**src/rtl/shift_pkg.sv**
```systemverilog
// Shared constants and encodings for the shift arbiter slice.
// Optional feature macro: SHIFT_ARB_SRL_EN (enables the logical right shift op).
package shift_pkg;

  localparam int DATA_W  = 32;
  localparam int SHAMT_W = 5;

  typedef enum logic [1:0] {
    OP_SLL  = 2'b00,
    OP_SRA  = 2'b01,
    OP_SRL  = 2'b10,
    OP_RSVD = 2'b11
  } op_e;

  typedef enum logic [1:0] {
    ST_IDLE = 2'b00,
    ST_EXEC = 2'b01,
    ST_HOLD = 2'b10
  } state_e;

endpackage

```
**src/rtl/shift_core.sv**
```systemverilog
// Purely combinational 32-bit shifter: five staged 2:1 mux layers per direction.
// Optional feature macro: SHIFT_ARB_SRL_EN (zero-fill right shift for op 2'b10).
module shift_core
  import shift_pkg::*;
(
  input  logic [DATA_W-1:0]  data_i,
  input  logic [SHAMT_W-1:0] shamt_i,
  input  logic [1:0]         op_i,
  output logic [DATA_W-1:0]  result_o
);

  logic [SHAMT_W:0][DATA_W-1:0] left_s;
  logic [SHAMT_W:0][DATA_W-1:0] right_s;
  logic                         fill;

  // Right-shift fill bit: sign for SRA, zero for SRL when that op exists.
  always_comb begin
    fill = data_i[DATA_W-1];
`ifdef SHIFT_ARB_SRL_EN
    if (op_i == OP_SRL) fill = 1'b0;
`endif
  end

  assign left_s[0]  = data_i;
  assign right_s[0] = data_i;

  for (genvar k = 0; k < SHAMT_W; k++) begin : g_stage
    localparam int S = 1 << k;
    assign left_s[k+1]  = shamt_i[k] ? {left_s[k][DATA_W-1-S:0], {S{1'b0}}} : left_s[k];
    assign right_s[k+1] = shamt_i[k] ? {{S{fill}}, right_s[k][DATA_W-1:S]}  : right_s[k];
  end

  // Select the direction by op; undefined ops return zero.
  always_comb begin
    result_o = '0;
    case (op_i)
      OP_SLL:  result_o = left_s[SHAMT_W];
      OP_SRA:  result_o = right_s[SHAMT_W];
`ifdef SHIFT_ARB_SRL_EN
      OP_SRL:  result_o = right_s[SHAMT_W];
`endif
      default: result_o = '0;
    endcase
  end

endmodule

```
**src/rtl/shift_arbiter.sv**
```systemverilog
// Two-requester round-robin front end for a shared combinational shifter.
// IDLE accepts, EXEC runs the captured operands through shift_core, HOLD
// presents the registered result until the consumer takes it.
// Optional feature macro: SHIFT_ARB_SRL_EN (passed through to shift_core).
//
// Handshake: a transfer happens on a cycle where valid and ready are both
// high. reqN_ready is combinational, only asserted for the granted valid
// requester while idle or while the held result is being retired; requesters
// keep valid/data stable until that transfer. resp_valid stays high with
// resp_data/resp_id frozen until resp_ready is seen.
module shift_arbiter
  import shift_pkg::*;
(
  input  logic               clock,
  input  logic               reset,
  input  logic               req0_valid,
  output logic               req0_ready,
  input  logic [DATA_W-1:0]  req0_data,
  input  logic [SHAMT_W-1:0] req0_shamt,
  input  logic [1:0]         req0_op,
  input  logic               req1_valid,
  output logic               req1_ready,
  input  logic [DATA_W-1:0]  req1_data,
  input  logic [SHAMT_W-1:0] req1_shamt,
  input  logic [1:0]         req1_op,
  output logic               resp_valid,
  input  logic               resp_ready,
  output logic [DATA_W-1:0]  resp_data,
  output logic               resp_id,
  output logic [1:0]         dbg_state
);

  state_e             state_q, state_d;
  logic               last_grant_q, last_grant_d;
  logic [DATA_W-1:0]  cap_data_q, cap_data_d;
  logic [SHAMT_W-1:0] cap_shamt_q, cap_shamt_d;
  logic [1:0]         cap_op_q, cap_op_d;
  logic               cap_id_q, cap_id_d;
  logic [DATA_W-1:0]  resp_data_q, resp_data_d;
  logic               resp_id_q, resp_id_d;

  logic               any_valid;
  logic               grant_id;
  logic               window;
  logic               accept;
  logic [DATA_W-1:0]  core_result;

  shift_core u_core (
    .data_i   (cap_data_q),
    .shamt_i  (cap_shamt_q),
    .op_i     (cap_op_q),
    .result_o (core_result)
  );

  // Round-robin pick and the accept window; nothing is granted during reset.
  always_comb begin
    any_valid = req0_valid | req1_valid;
    if (req0_valid && req1_valid) grant_id = ~last_grant_q;
    else                          grant_id = req1_valid;
    window     = !reset && ((state_q == ST_IDLE) || ((state_q == ST_HOLD) && resp_ready));
    accept     = window && any_valid;
    req0_ready = accept && !grant_id;
    req1_ready = accept && grant_id;
  end

  // Next-state, capture and result-register update.
  always_comb begin
    state_d      = state_q;
    last_grant_d = last_grant_q;
    cap_data_d   = cap_data_q;
    cap_shamt_d  = cap_shamt_q;
    cap_op_d     = cap_op_q;
    cap_id_d     = cap_id_q;
    resp_data_d  = resp_data_q;
    resp_id_d    = resp_id_q;

    if (accept) begin
      last_grant_d = grant_id;
      cap_id_d     = grant_id;
      cap_data_d   = grant_id ? req1_data  : req0_data;
      cap_shamt_d  = grant_id ? req1_shamt : req0_shamt;
      cap_op_d     = grant_id ? req1_op    : req0_op;
    end

    case (state_q)
      ST_IDLE: if (any_valid) state_d = ST_EXEC;
      ST_EXEC: begin
        state_d     = ST_HOLD;
        resp_data_d = core_result;
        resp_id_d   = cap_id_q;
      end
      ST_HOLD: if (resp_ready) state_d = any_valid ? ST_EXEC : ST_IDLE;
      default: state_d = ST_IDLE;
    endcase
  end

  // State and data registers; reset drops any in-flight transaction.
  always_ff @(posedge clock) begin
    if (reset) begin
      state_q      <= ST_IDLE;
      last_grant_q <= 1'b1;
      cap_data_q   <= '0;
      cap_shamt_q  <= '0;
      cap_op_q     <= '0;
      cap_id_q     <= 1'b0;
      resp_data_q  <= '0;
      resp_id_q    <= 1'b0;
    end else begin
      state_q      <= state_d;
      last_grant_q <= last_grant_d;
      cap_data_q   <= cap_data_d;
      cap_shamt_q  <= cap_shamt_d;
      cap_op_q     <= cap_op_d;
      cap_id_q     <= cap_id_d;
      resp_data_q  <= resp_data_d;
      resp_id_q    <= resp_id_d;
    end
  end

  assign resp_valid = (state_q == ST_HOLD);
  assign resp_data  = resp_data_q;
  assign resp_id    = resp_id_q;
  assign dbg_state  = state_q;

endmodule

```
**config.mk**
```make
export PLATFORM = asap7
export DESIGN_NAME = shift_arbiter
export DESIGN_NICKNAME = d
export VERILOG_FILES = /design/src/rtl/shift_pkg.sv /design/src/rtl/shift_core.sv /design/src/rtl/shift_arbiter.sv
export SDC_FILE = /design/constraint.sdc
export NUM_CORES = 1
export LEC_CHECK = 0
export BUFFER_PORTS_ARGS = -buffer_cell BUFx2_ASAP7_75t_R
export CELL_PAD_IN_SITES_DETAIL_PLACEMENT = 0
export CELL_PAD_IN_SITES_GLOBAL_PLACEMENT = 2
export CORE_ASPECT_RATIO = 1.75
export CORE_MARGIN = 3
export CORE_UTILIZATION = 34
export CORNER = BC
export CTS_CLUSTER_DIAMETER = 15
export CTS_CLUSTER_SIZE = 10
export DETAILED_ROUTE_END_ITERATION = 16
export PLACE_DENSITY_LB_ADDON = 0.1
export SLEW_MARGIN = 20
export SYNTH_ARGS = -nofsm -noshare
export SYNTH_HDL_FRONTEND = slang
export SYNTH_SLANG_ARGS = --single-unit
```
**constraint.sdc**
```tcl
# times in ps, capacitances in fF
create_clock -name clock -period 210 [get_ports clock]
set_input_delay 52.5 -clock clock [delete_from_list [all_inputs] [get_ports clock]]
set_output_delay 52.5 -clock clock [all_outputs]
set_load 0.5 [all_outputs]
```
* Word level (Yosys, flattened, before mapping)
Cells that the tools add are included.
Word-level totals: bits in registers 76, input port bits 83
Cells by class: eq/ne operators 5, muxes and demuxes 19, bitwise gates (word level) 2, reductions and logical operators 12
Operators with widths (number):
- $mux W32 | 6
- $mux W31 | 5
- $pmux W32 S2 | 1
- $logic_and A1 B1 Y1 | 6
- $mux W2 | 3
- $pmux W2 S3 | 1
- $mux W5 | 1
- $eq A2 B1 Y1 const B | 2
- $logic_not A2 Y1 | 2
- $eq A2 B2 Y1 const B | 1
- $logic_not A1 Y1 | 2
- $mux W1 | 2
- $ne A2 B1 Y1 const B | 1
- $ne A2 B2 Y1 const B | 1
- $reduce_and A2 Y1 | 1
- $logic_or A1 B1 Y1 | 1
- $not A1 Y1 | 1
- $or A1 B1 Y1 | 1

* Longest topological paths before layout
Gate-level depths: netlist of the first run.
depth in word-level cells 6, mapped depth 9, depth with buffers taken out 6

* Hierarchy
From an unflattened synthesis of the first run, not the netlist that was laid out.
Unflattened totals: cells, all modules 1022, area total of the unflattened synthesis 111.785 sq um
Modules (own cells, without submodules):
- shift_core | times used 1, cells each 599, area an instance 60.580 sq um, sequential area each 0.000 sq um
- shift_arbiter | times used 1, cells each 423, area an instance 51.205 sq um, sequential area each 22.162 sq um

* Worst setup path before layout of the first run
No wires, ideal clock.
kind input-to-output, from input reset, to output req0_ready, data arrival time 175.1 ps, data required time 157.5 ps, path slack -17.6 ps, stages 6, path buffers 2, cell sequence INVx1 > OA211x2 > OA21x2 > BUFx2 > BUFx2 > AND2x2
On the way: cells in the longest elaborated chain, start to end 4
Ends and longest elaborated chain:
- start, declared | line shift_arbiter.sv:15 | input logic reset,
- $logic_not A1 Y1 | line shift_arbiter.sv:60 | window = !reset && ((state_q == ST_IDLE) || ((state_q == ST_HOLD) && resp_ready));
- $logic_and A1 B1 Y1 | line shift_arbiter.sv:60
- $logic_and A1 B1 Y1 | line shift_arbiter.sv:61 | accept = window && any_valid;
- $logic_and A1 B1 Y1 | line shift_arbiter.sv:62 | req0_ready = accept && !grant_id;
- end, declared | line shift_arbiter.sv:17 | output logic req0_ready,
Every way passes these cells.

* Worst setup path in the final report of the first run
from register cap_shamt_q[0], to register resp_data_q[24], in the netlist resp_data[24]
On the way: cells in the longest elaborated chain, start to end 6, elaborated cells between the ends (all ways) 11
Ends and longest elaborated chain:
- start, declared | line shift_arbiter.sv:36 | logic [SHAMT_W-1:0] cap_shamt_q, cap_shamt_d;
- start signal, assigned | line shift_arbiter.sv:112 | cap_shamt_q <= cap_shamt_d;
- $mux W31 / $mux W32 (equally long branches) (5 in series) | line shift_core.sv:30, shift_core.sv:29
- $pmux W32 S2 * | line shift_core.sv:36 | case (op_i)
- end signal, assigned | line shift_arbiter.sv:115 | resp_data_q <= resp_data_d;
- end, declared | line shift_arbiter.sv:39 | logic [DATA_W-1:0] resp_data_q, resp_data_d;
Every way passes the cells marked *; elsewhere a longest branch is shown, timed or not. A chain may end at the register's enable or synchronous reset.

==> impl_results.md, run 1 <==
- Slew Limit Fails: 0
- RSZ-0062 raised after global routing: true
- Failing checks: setup timing
- Initial DRT Pass Iterations: 4
- Gr ovfl total: 0
- Ant diodes: 0
- Max Fclk: roughly 4200 MHz
- Tcrit/Tclk final: 114%
- Netlist Area Pre-Place: 112 um^2
- Die Wd: between 15 and 20 um
- Nets: 1220
- Worst setup SP type: flip-flop
- Core area: 325 um^2
- Worst-Margin Slew: 161 ps
- Vias per std cell: 7.91
- Depth of the worst register-to-register path: 8
- Share of layout cells above drive strength 1: 56.9%
- Cells after Synth: 944
- GRT Total Usage: just over 8%
- DP HPWL: about 3400 um
- Endpoints failing setup: 34
- Largest area contributor in the synthesized netlist: DFFHQNx1
- PortBufs: 120
- Min Hold Slack: 28.4 ps
- Clock slew seen by the registers of the worst setup and hold paths: about 12 ps
- Clock Skew: 2.60 ps
- Post-route ant nets: 0
- Syn Nets: 1027
- Fin. Hold Viols: 0
- Initial core utilization: 34.5%
- Vias in the first global route: 9405
- First-pass GRT wire length: 5900 um
- Clock Tree Buf Depth: 2
- Worst slack, placed: -29.8 ps
- Worst Hold End: dbg_state[1]
- I/O pins: around 120
- Iteration-0 DRC Markers: between 200 and 300
- Worst path arrival time: 270 ps
- Maxcap violations: 0
- R2r setup slk: -29 ps
- WP data required: 241 ps
- Syn. warnings: 1
- DRC: 0
- Synth top area cells: DFFHQNx1 20%, OA211x2 11%, OA21x2 11%
- Die area: 592 um^2
- Hold_sp: resp_ready
- #FFs+latches synth: 76
- Worst Hold Path Cells: 3
- TritonCTS Buffers: 9
- Routed length per instance: 3.15 um
- Root Buffer: BUFx8
- Share of the synthesized area in the top cell type: 19.8%
- Crit Path Max Fanout: 8
- Synth cell types: 37
- CTS tree: done
- H-tree depth: 3
- Synthesized area per cell: 0.119 um^2
- Vias: 10.4k
- Largest net degree at the start of global routing: 64
- Clock Latency Late Sink: 43 ps
- Power per cell area: 17100 nW/um^2
- Reg-to-Reg End: resp_data[24]
- Post-route setup slack: -29.3 ps
- Cts hold-fix bufs: 0
- Die H: 30.0 um
- Hold crit path type: input pin to flip-flop
- Critical path type: flip-flop to flip-flop
- Slew headroom: 49.7%
- GP Congestion: 0.600
- Reg2reg start: cap_shamt_q[0]
- Sequential fraction of the synthesis area: between 10% and 20%
- Pleak: 97.8 nW
- Area growth syn-to-layout: 24.1%
- Worst vdd ir: 4.22 mV
- Final wirelength: 4150 um
- Crit. End Element: flip-flop
- Final Critical Period: approximately 240 ps
- Sink Count: 76
- Status: finished with violations
- Row cnt: 88
cell type report:
class | count | area (um^2)
Clock buffer | 15 | 2.58
Fill cell | 1805 | 186
Inverter | 55 | 2.48
Multi-Input combinational cell | 715 | 80.6
Sequential cell | 76 | 22.2
Tap cell | 176 | 5.13
Timing Repair Buffer | 280 | 26.0
power breakdown:
part           total, mW  leakage [nW]  internal, mW  switching [mW]
sequential         0.659          12.4         0.621          0.0387
clock              0.519          2.27         0.318           0.201
combinational       1.20          83.1         0.605           0.599
how the worst max path moves through the flow:
stage / from / to / slack [ps] / cells after the start
6_report: cap_shamt_q[0] / resp_data[24] / -29 / 8
5_1_grt: cap_shamt_q[0] / resp_data[19] / -34 / 9
3_3_place_gp: cap_shamt_q[0] / resp_data[15] / -28 / 7
2_1_floorplan: cap_shamt_q[0] / resp_data[15] / -3 / 8
3_5_place_dp: cap_shamt_q[0] / resp_data[15] / -30 / 7
4_1_cts: cap_shamt_q[0] / resp_data[24] / -27 / 8
cells in the mapped netlist:
master and number:
AO221x1 11, BUFx6f 1, OA221x2 1, OA222x2 1, OR3x1 47, NAND2x1 32
OR4x1 2, AOI211x1 18, OR2x2 33, OAI22x1 1, OA31x2 20, NAND3x1 3
AND4x1 3, OA21x2 121, AOI21x1 18, AO32x1 44, AOI22x1 10, NOR2x1 55
AO22x1 15, INVx1 54, OA211x2 106, AO31x2 3, AO211x2 7, AND2x2 33
BUFx2 90, INVx3 1, OA33x2 4, DFFHQNx1 76, BUFx3 6, AO21x1 67
AOI221x1 10, OA22x2 2, BUFx4f 1, NOR3x1 2, OAI21x1 31, AO33x2 2
AND3x1 13
sequential cells by signal (all words and copies together), names as in the netlist:
name,cells
cap_op_q,2
cap_id_q,1
dbg_state,2
cap_shamt_q,5
resp_data,32
last_grant_q,1
resp_id,1
cap_data_q,32
logic make-up after synthesis:
family	Yosys count	share of synthesized area [%]
buffers and inverters	153	8.74
AO/OA/AOI/OAI	492	53.7
AND/OR/NAND/NOR	223	17.8
flip-flops	76	19.8
per-layer routing:
layer  wire length, um  GRT usage [%]  vias up
M4                 398           3.50       97
M3                2060           17.1      526
M5                 247           3.83        2
M2                1440           15.3     5822
M6                   0              0        0
M1                   -              -     3969
M7                   0              0        -
per-stage QoR:
stage	power [mW]	TNS, ps	cell area (um^2)	std cells	utilization (%)
final	2.38	-573	139	1317	42.8
after global routing	2.45	-734	139	1317	42.8
after CTS	2.38	-510	138	1314	42.7
after detailed placement	1.84	-741	133	1284	41.0
after global placement	1.84	-730	133	1284	41.0
after floorplan	1.52	-20.5	112	944	-
timing repair:
item / CTS / global route
setup endpoints to repair: 34 / 34
resized for setup: 41 / 5
pin swaps: 32 / 14
setup buffers: 13 / 3
cloned: 3 / 0
cell usage in the layout (no fill, tap or decap), types with 3 or more instances in the layout:
| master | Yosys | final |
|---|---|---|
| AO32x1 | 44 | 44 |
| OR2x2 | 33 | 31 |
| AO211x2 | 7 | 7 |
| DFFHQNx1 | 76 | 74 |
| OAI21x1 | 31 | 31 |
| AOI21x1 | 18 | 18 |
| AOI211x1 | 18 | 18 |
| AOI221x1 | 10 | 10 |
| BUFx8 | 0 | 9 |
| BUFx2 | 90 | 121 |
| AO22x1 | 15 | 9 |
| AND4x1 | 3 | 3 |
| OR3x1 | 47 | 47 |
| AND2x4 | 0 | 3 |
| AND2x2 | 33 | 30 |
| AO221x1 | 11 | 9 |
| AO21x2 | 0 | 5 |
| OA211x2 | 106 | 106 |
| AO22x2 | 0 | 6 |
| BUFx12f | 0 | 4 |
| AOI22x1 | 10 | 10 |
| BUFx4f | 1 | 4 |
| AO21x1 | 67 | 62 |
| OA31x2 | 20 | 20 |
| BUFx6f | 1 | 41 |
| INVx1 | 54 | 52 |
| AND3x1 | 13 | 12 |
| BUFx3 | 6 | 114 |
| AO31x2 | 3 | 3 |
| NAND2x1 | 32 | 31 |
| NOR2x1 | 55 | 55 |
| NAND3x1 | 3 | 3 |
| OA33x2 | 4 | 4 |
| OA21x2 | 121 | 121 |
worst max-delay path, stage by stage, from the launching register on:
cell and delay [ps]:
DFFHQNx2 44, BUFx3 19, BUFx6f 15, OR2x2 19
OA211x2 30, OA33x2 31, OA211x2 27, OA33x2 29
AOI221x1 12
Power figures use the tool's default switching activity.
==> run 2: changes to the inputs <==
--- a/config.mk
+++ b/config.mk
@@ -10,7 +10,7 @@
 export CELL_PAD_IN_SITES_GLOBAL_PLACEMENT = 2
 export CORE_ASPECT_RATIO = 1.75
 export CORE_MARGIN = 3
-export CORE_UTILIZATION = 34
+export CORE_UTILIZATION = 33
 export CORNER = BC
 export CTS_CLUSTER_DIAMETER = 15
 export CTS_CLUSTER_SIZE = 10
@@ -19,4 +19,6 @@
 export SLEW_MARGIN = 20
 export SYNTH_ARGS = -nofsm -noshare
 export SYNTH_HDL_FRONTEND = slang
+export SYNTH_HIERARCHICAL = 1
+export SYNTH_MINIMUM_KEEP_SIZE = 0
 export SYNTH_SLANG_ARGS = --single-unit
==> run 2 against run 1 <==
Compared with the run above: the flow still finishes with violations (setup timing); wire length shrank 1.2%; combinational power grew 27%; worst setup slack lost 6.7 ps; largest power group unchanged; synthesized cell count grew 8.3%; utilization shrank 0.29 points; hold slack lost 10 ps.
==> impl_results.md, run 2 <==
- CTS tree: done
- TritonCTS Buffers: 9 (unchanged)
- GRT Total Usage: 7.80% (-0.38 points)
- Max stage delay on crit path: 40 ps (-4 ps)
- Initial core utilization: 33.5% (-0.97 points)
- Clock power frac: 20.6% (-1.2 points)
- Worst-Margin Slew: 81.8 ps (-79.0 ps)
- Combinational fraction of design power: 55.9% (+5.3 points)
- Failing checks: setup timing
- Hold crit path type: input pin to flip-flop
- Pleak: 100 nW (+2.4%)
- Ant diodes: 0 (unchanged)
- Critical path type: flip-flop to flip-flop
- #FFs+latches synth: 76 (unchanged)
- Clock slew seen by the registers of the worst setup and hold paths: 13 ps (about the same)
- Most frequent cell after synthesis: OA211x2
- Endpoints failing setup: 34 (unchanged)
- Sw frac: 35.7% (+0.48 points)
- Vias: 10.3k (-0.81%)
- Vias in the first global route: 9259 (-1.6%)
- First-pass GRT wire length: 5730 um (-2.9%)
- Worst setup SP type: flip-flop
- Xor and xnor area share after synthesis: 0% (unchanged)
- Clock Tree Buf Depth: 2 (unchanged)
- Share of layout cells above drive strength 1: 57.2% (+0.33 points)
- Internal power: 1.75 mW (+13%)
- DP Area: 133 um^2 (-0.42%)
- Row cnt: 89 (+1.1%)
- Final Critical Period: 246 ps (+6.74 ps)
- Max Fclk: 4060 MHz (-2.7%)
- Reg power frac: 23.5% (-4.2 points)
- Most frequent cell on the critical path: OA211x2
- Post-synthesis compound-gate area fraction: 52.4% (-1.3 points)
- Maxcap violations: 0 (unchanged)
- Synthesized area per cell: 0.109 um^2 (-7.8%)
- Die area: 604 um^2 (+2.1%)
- H-tree depth: 3 (unchanged)
- Iteration-0 DRC Markers: 196 (-33%)
- Slew Limit Fails: 0 (unchanged)
- Simple-gate share of the synthesized area: 16.6% (-1.2 points)
- Syn Nets: 1105 (+7.6%)
- WP data required: 246 ps (+5 ps)
- Post-synthesis adder-cell area fraction: 0% (unchanged)
- CP cell instances: INVx3, BUFx6f, BUFx12f, NAND2x2, OA211x2, OR3x1, OA211x2, AOI21x1, AO221x1, OA211x2
- CP startpoint: cap_shamt_q[1]
- Slowest cell on crit path: DFFHQNx1
- CP Capture Point: resp_data[14]
- Root Buffer: BUFx8
- DP HPWL: 3420 um (+0.36%)
- DRC: 0 (unchanged)
- Tcrit/Tclk final: 117% (+3.2 points)
- Sequential fraction of the synthesis area: 19.8% (+0.031 points)
- Final wirelength: 4100 um (-1.2%)
- I/O pins: 121 (unchanged)
- Syn. warnings: 33 (+32)
- Largest area contributor in the synthesized netlist: DFFHQNx1
- Top cells by count, synth: 143 x OA211x2, 127 x OA21x2, 119 x AO21x1
- Crit. End Element: flip-flop
- Cells after Synth: 1022 (+8.3%)
- Worst path arrival time: 282 ps (+12 ps)
- R2r setup slk: -36 ps (-7 ps)
- Crit Path Max Fanout: 7 (-1)
- Status: finished with violations
- Layout Utilization: 42.5% (-0.29 points)
- Reg-to-Reg End: resp_data[14]
- Nets: 1305 (+7.0%)
- Async SR Flop Fraction: 0% (unchanged)
- Reg2reg start: cap_shamt_q[1]
- Die Wd: 19.9 um (+0.99%)
- Synth top area cells: DFFHQNx1 20%, OA211x2 15%, OA21x2 12%
- Net Sw Power: 0.971 mW (+16%)
- Clock Skew: 2.76 ps (+0.153 ps)
- Design area: 142 um^2 (+2.0%)
- Final Power: 2.72 mW (+14%)
- Clock Latency Late Sink: 43 ps (about the same)
- Gr ovfl total: 0 (unchanged)
- Slew headroom: 74.4% (+25 points)
- GP Congestion: 0.649 (+8.2%)
- Worst slack, placed: -37.8 ps (-7.99 ps)
- Post-route setup slack: -36.0 ps (-6.74 ps)
- Routed length per instance: 2.92 um (-7.3%)
- Post-route ant nets: 0 (unchanged)
- Largest net degree at the start of global routing: 41 (-36%)
- Most frequent cells in the layout: 143 x OA211x2, 127 x OA21x2, 119 x BUFx2
- Largest family of logic cells by synthesized area: compound AO/OA/AOI/OAI gates
- Vias per std cell: 7.35 (-7.0%)
- Worst vdd ir: 4.51 mV (+6.8%)
- Most common cell after layout, fill and taps aside: OA211x2
- Share of the synthesized area in the top cell type: 19.8% (+0.031 points)
- Core area: 333 um^2 (+2.7%)
- Depth of the worst register-to-register path: 10 (+2)
- Area growth syn-to-layout: 26.9%
- Initial DRT Pass Iterations: 4 (unchanged)
- Sink Count: 76 (unchanged)
- Die H: 30.3 um (+1.1%)
- Netlist Area Pre-Place: 112 um^2 (-0.16%)
- Fin. Hold Viols: 0 (unchanged)
- Fillers: 1835 (+1.7%)
- Ys flop type: DFFHQNx1
- PortBufs: 120 (unchanged)
- RSZ-0062 raised after global routing: true
- Synth cell types: 33 (-11%)
- Power per cell area: 19200 nW/um^2 (+12%)
- Cts hold-fix bufs: 0 (unchanged)
-- run 2: changes by cell type after synthesis, moves of 33 or more --
| cell | change |
|---|---|
| AND2x2 | +34 |
| NOR2x1 | -38 |
| AO21x1 | +52 |
| INVx1 | +61 |
| AO32x1 | -33 |
| OA211x2 | +37 |
-- run 2: power by group through the flow --
stage / sequential [mW] / combinational (mW) / clock, mW
2_1_floorplan: 0.656 / 1.07 / 0
3_3_place_gp: 0.657 / 1.43 / 0
3_5_place_dp: 0.657 / 1.43 / 0
4_1_cts: 0.641 / 1.46 / 0.572
5_1_grt: 0.641 / 1.57 / 0.590
6_report: 0.640 / 1.52 / 0.561
-- run 2: kinds of logic after synthesis --
kind of cell / Yosys count
compound gates: 524
buf+inv: 211
flops: 76
simple gates: 211
-- run 2: layout make-up --
class / count / area [um^2] / share of cell area [%]
Multi-Input combinational cell: 735 / 78.5 / 55.4
Timing Repair Buffer: 282 / 27.8 / 19.6
Sequential cell: 76 / 22.2 / 15.6
Inverter: 118 / 5.29 / 3.73
Tap cell: 178 / 5.19 / 3.66
Clock buffer: 15 / 2.78 / 1.96
Clock inverter: 1 / 0.0729 / 0.0514
-- run 2: worst max-delay path, delay by kind of cell (launching register included) --
kind | cells | cell delay (ps)
flops | 1 | 40
simple gates | 2 | 33
buf+inv | 3 | 45
compound gates | 5 | 117
-- run 2: worst min-delay path by stage --
stage / cells past startpoint / startpoint / to / slack [ps]
after floorplan: 1 / reset / dbg_state[1] / 47
after global placement: 2 / cap_id_q / resp_id / 51
after detailed placement: 2 / cap_id_q / resp_id / 52
after CTS: 2 / reset / dbg_state[1] / 15
after global routing: 2 / reset / dbg_state[1] / 16
final: 2 / reset / dbg_state[1] / 18
-- run 2: per-layer routing --
layer  vias to the layer above  track usage (%)  wire length (um)
M1                        4105                -                 -
M2                        5582             13.8              1340
M3                         526             17.0              2130
M4                         115             3.41               386
M5                           2             3.46               234
M6                           2           0.0102                 0
M7                           -            0.156                 9
-- run 2: stage by stage --
stage	TNS [ps]	std cells	hold slack (ps)
6_report	-947	1405	18.1
5_1_grt	-1156	1405	15.8
4_1_cts	-930	1380	14.8
3_5_place_dp	-1033	1360	51.9
3_3_place_gp	-1029	1360	51.0
2_1_floorplan	-257	1022	47.2
-- run 2: repair_timing --
| action | in CTS | in global routing |
|---|---|---|
| cloned | 2 | 6 |
| setup endpoints to repair | 37 | 35 |
| resized for setup | 42 | 37 |
| pin swaps | 6 | 38 |
| setup buffers | 2 | 19 |
==> run 3: changes to the inputs <==
--- a/config.mk
+++ b/config.mk
@@ -16,6 +16,7 @@
 export CTS_CLUSTER_SIZE = 10
 export DETAILED_ROUTE_END_ITERATION = 16
 export PLACE_DENSITY_LB_ADDON = 0.1
+export SETUP_SLACK_MARGIN = 10.0
 export SLEW_MARGIN = 20
 export SYNTH_ARGS = -nofsm -noshare
 export SYNTH_HDL_FRONTEND = slang
==> run 3 against run 2 <==
Compared with the run above: the run still ends with setup timing unresolved; global-route usage grew 0.17 points; non-clock buffer count down 13; cell count fell by 1.0%; highest routed layer is now M5; via count down 0.70%.
==> impl_results.md, run 3 (same netlist as run 2, synthesis figures left out) <==
- Status: finished with violations
- Failing checks: setup timing
- Max stage delay on crit path: 42 ps (+2 ps)
- Clock slew seen by the registers of the worst setup and hold paths: 12 ps (about the same)
- Initial DRT Pass Iterations: 4 (unchanged)
- Endpoints failing setup: 34 (unchanged)
- Min Hold Slack: 18.4 ps (+0.299 ps)
- Row cnt: 89 (unchanged)
- Post-route setup slack: -38.3 ps (-2.28 ps)
- Final Non-Filler Cells: 1391 (-1.0%)
- Setup TNS Final: -1053 ps (-106 ps)
- GRT Total Usage: 7.97% (+0.17 points)
- GP Congestion: 0.626 (-3.6%)
- CP delay by family, top: compound AO/OA/AOI/OAI gates
- Clock power frac: 19.0% (-1.6 points)
- Slew Limit Fails: 0 (unchanged)
- Sw frac: 36.2% (+0.46 points)
- DRC: 0 (unchanged)
- Initial core utilization: 33.5% (unchanged)
- Slew headroom: 76.0% (+1.5 points)
- Max Fclk: 4030 MHz (-0.92%)
- Final wirelength: 4150 um (+1.3%)
- H-tree depth: 3 (unchanged)
- Reg power frac: 24.3% (+0.8 points)
- Clock Latency Late Sink: 43 ps (about the same)
- DP HPWL: 3480 um (+1.6%)
- Clock Tree Buf Depth: 2 (unchanged)
- Crit Path Max Fanout: 36 (+29)
- Vias per std cell: 7.38 (+0.30%)
- Power per cell area: 18900 nW/um^2 (-1.6%)
- CTS tree: done
- Combinational fraction of design power: 56.6% (+0.7 points)
- Worst vdd ir: 4.06 mV (-10%)
- Final Power: 2.63 mW (-3.2%)
- PortBufs: 120 (unchanged)
- WP data required: 245 ps (about the same)
- Fin. Hold Viols: 0 (unchanged)
- Hold crit path type: input pin to flip-flop
- Cts hold-fix bufs: 0 (unchanged)
- Worst slack, placed: -37.6 ps (+0.108 ps)
- CP cell instances: INVx3, INVx4, BUFx12f, OA211x2, OR3x1, AND3x1, NOR2x1, AO221x1, OA211x2
- Iteration-0 DRC Markers: 269 (+37%)
- Die H: 30.3 um (unchanged)
- Most common cell after layout, fill and taps aside: OA211x2
- Die Wd: 19.9 um (unchanged)
- R2r setup slk: -38 ps (-2 ps)
- Maxcap violations: 0 (unchanged)
- Slowest cell on crit path: OA211x2
- DP Area: 132 um^2 (-0.46%)
- Routed length per instance: 2.98 um (+2.3%)
- Vias in the first global route: 9272 (+0.14%)
- Post-route ant nets: 0 (unchanged)
- Core area: 333 um^2 (unchanged)
- Placed cells: 1355 (-0.37%)
- Die area: 604 um^2 (unchanged)
- Design area: 139 um^2 (-1.6%)
- Clock Skew: 2.99 ps (+0.228 ps)
- TritonCTS Buffers: 9 (unchanged)
- I/O pins: 121 (unchanged)
- Internal power: 1.68 mW (-3.9%)
- Gr ovfl total: 0 (unchanged)
- Layout Utilization: 41.8% (-0.70 points)
- RSZ-0062 raised after global routing: true
- Root Buffer: BUFx8
- Most frequent cell on the critical path: OA211x2
- Worst path arrival time: 283 ps (+2 ps)
- Ant diodes: 0 (unchanged)
- Net Sw Power: 0.952 mW (-2.0%)
- Pleak: 97.5 nW (-2.7%)
- Share of layout cells above drive strength 1: 56.1% (-1.2 points)
- First-pass GRT wire length: 5830 um (+1.9%)
- Largest net degree at the start of global routing: 41 (unchanged)
- Critical path type: flip-flop to flip-flop
- Area growth syn-to-layout: 24.8%
- Sink Count: 76 (unchanged)
- Critical path buffers and inverters: 3 (unchanged)
- Worst setup SP type: flip-flop
- Worst-Margin Slew: 77.0 ps (-4.87 ps)
- Crit. End Element: flip-flop
- Most frequent cells in the layout: 143 x OA211x2, 127 x OA21x2, 118 x BUFx2
- Tcrit/Tclk final: 118% (+1.1 points)
- Vias: 10.3k (-0.70%)
- Hold_sp: reset
- Final Critical Period: 248 ps (+2.28 ps)
- CP startpoint: cap_shamt_q[0]
- Reg2reg start: cap_shamt_q[0]
- Nets: 1293 (-0.92%)
## run 3: changes by cell type in the layout (fill, tap and decap cells not counted), moves of 2 or more
| cell | delta |
|---|---|
| NAND2x2 | -6 |
| BUFx3 | -3 |
| INVx2 | -2 |
| AO22x2 | -2 |
| AND2x4 | +2 |
| BUFx6f | -5 |
| INVx4 | +2 |
| BUFx4 | -2 |
| AND2x2 | -2 |
| AO22x1 | +2 |
| NAND2x1 | +6 |
## run 3: worst paths after layout
check | endpoint | depth (start not counted)
min | dbg_state[1] | 2
max | resp_data[0] | 9
max reg2reg | resp_data[0] | 9
min reg2reg | resp_id | 2
## run 3: area by class of cell
class | instances | area (um^2)
clock buffers | 14 | 2.46
fillers | 1891 | 194
inverters | 118 | 5.39
multi-input cells | 735 | 78.3
flip-flops and latches | 76 | 22.2
well taps | 178 | 5.19
repair buffers | 269 | 25.9
repair inverters | 1 | 0.0875
## run 3: timing repair
action,4_1_cts,5_1_grt
setup endpoints to repair,37,36
resized for setup,30,42
gates cloned,1,4
setup buffers,7,10
pin swaps,2,27
## run 3: power by group through the flow
stage | logic [mW] | registers, mW | clock network (mW)
final | 1.49 | 0.641 | 0.501
after global routing | 1.54 | 0.642 | 0.531
after CTS | 1.45 | 0.641 | 0.514
after detailed placement | 1.42 | 0.657 | 0
after global placement | 1.42 | 0.657 | 0
after floorplan | 1.07 | 0.656 | 0
## run 3: per-layer routing
metal	vias to the layer above	wire, um	global-route usage [%]	part of all wire, %
M7	-	0	0	0
M6	0	0	0	0
M5	0	213	3.23	5.1
M4	79	381	3.59	9.2
M3	457	2190	17.5	53
M2	5645	1370	14.2	33
M1	4079	-	-	-
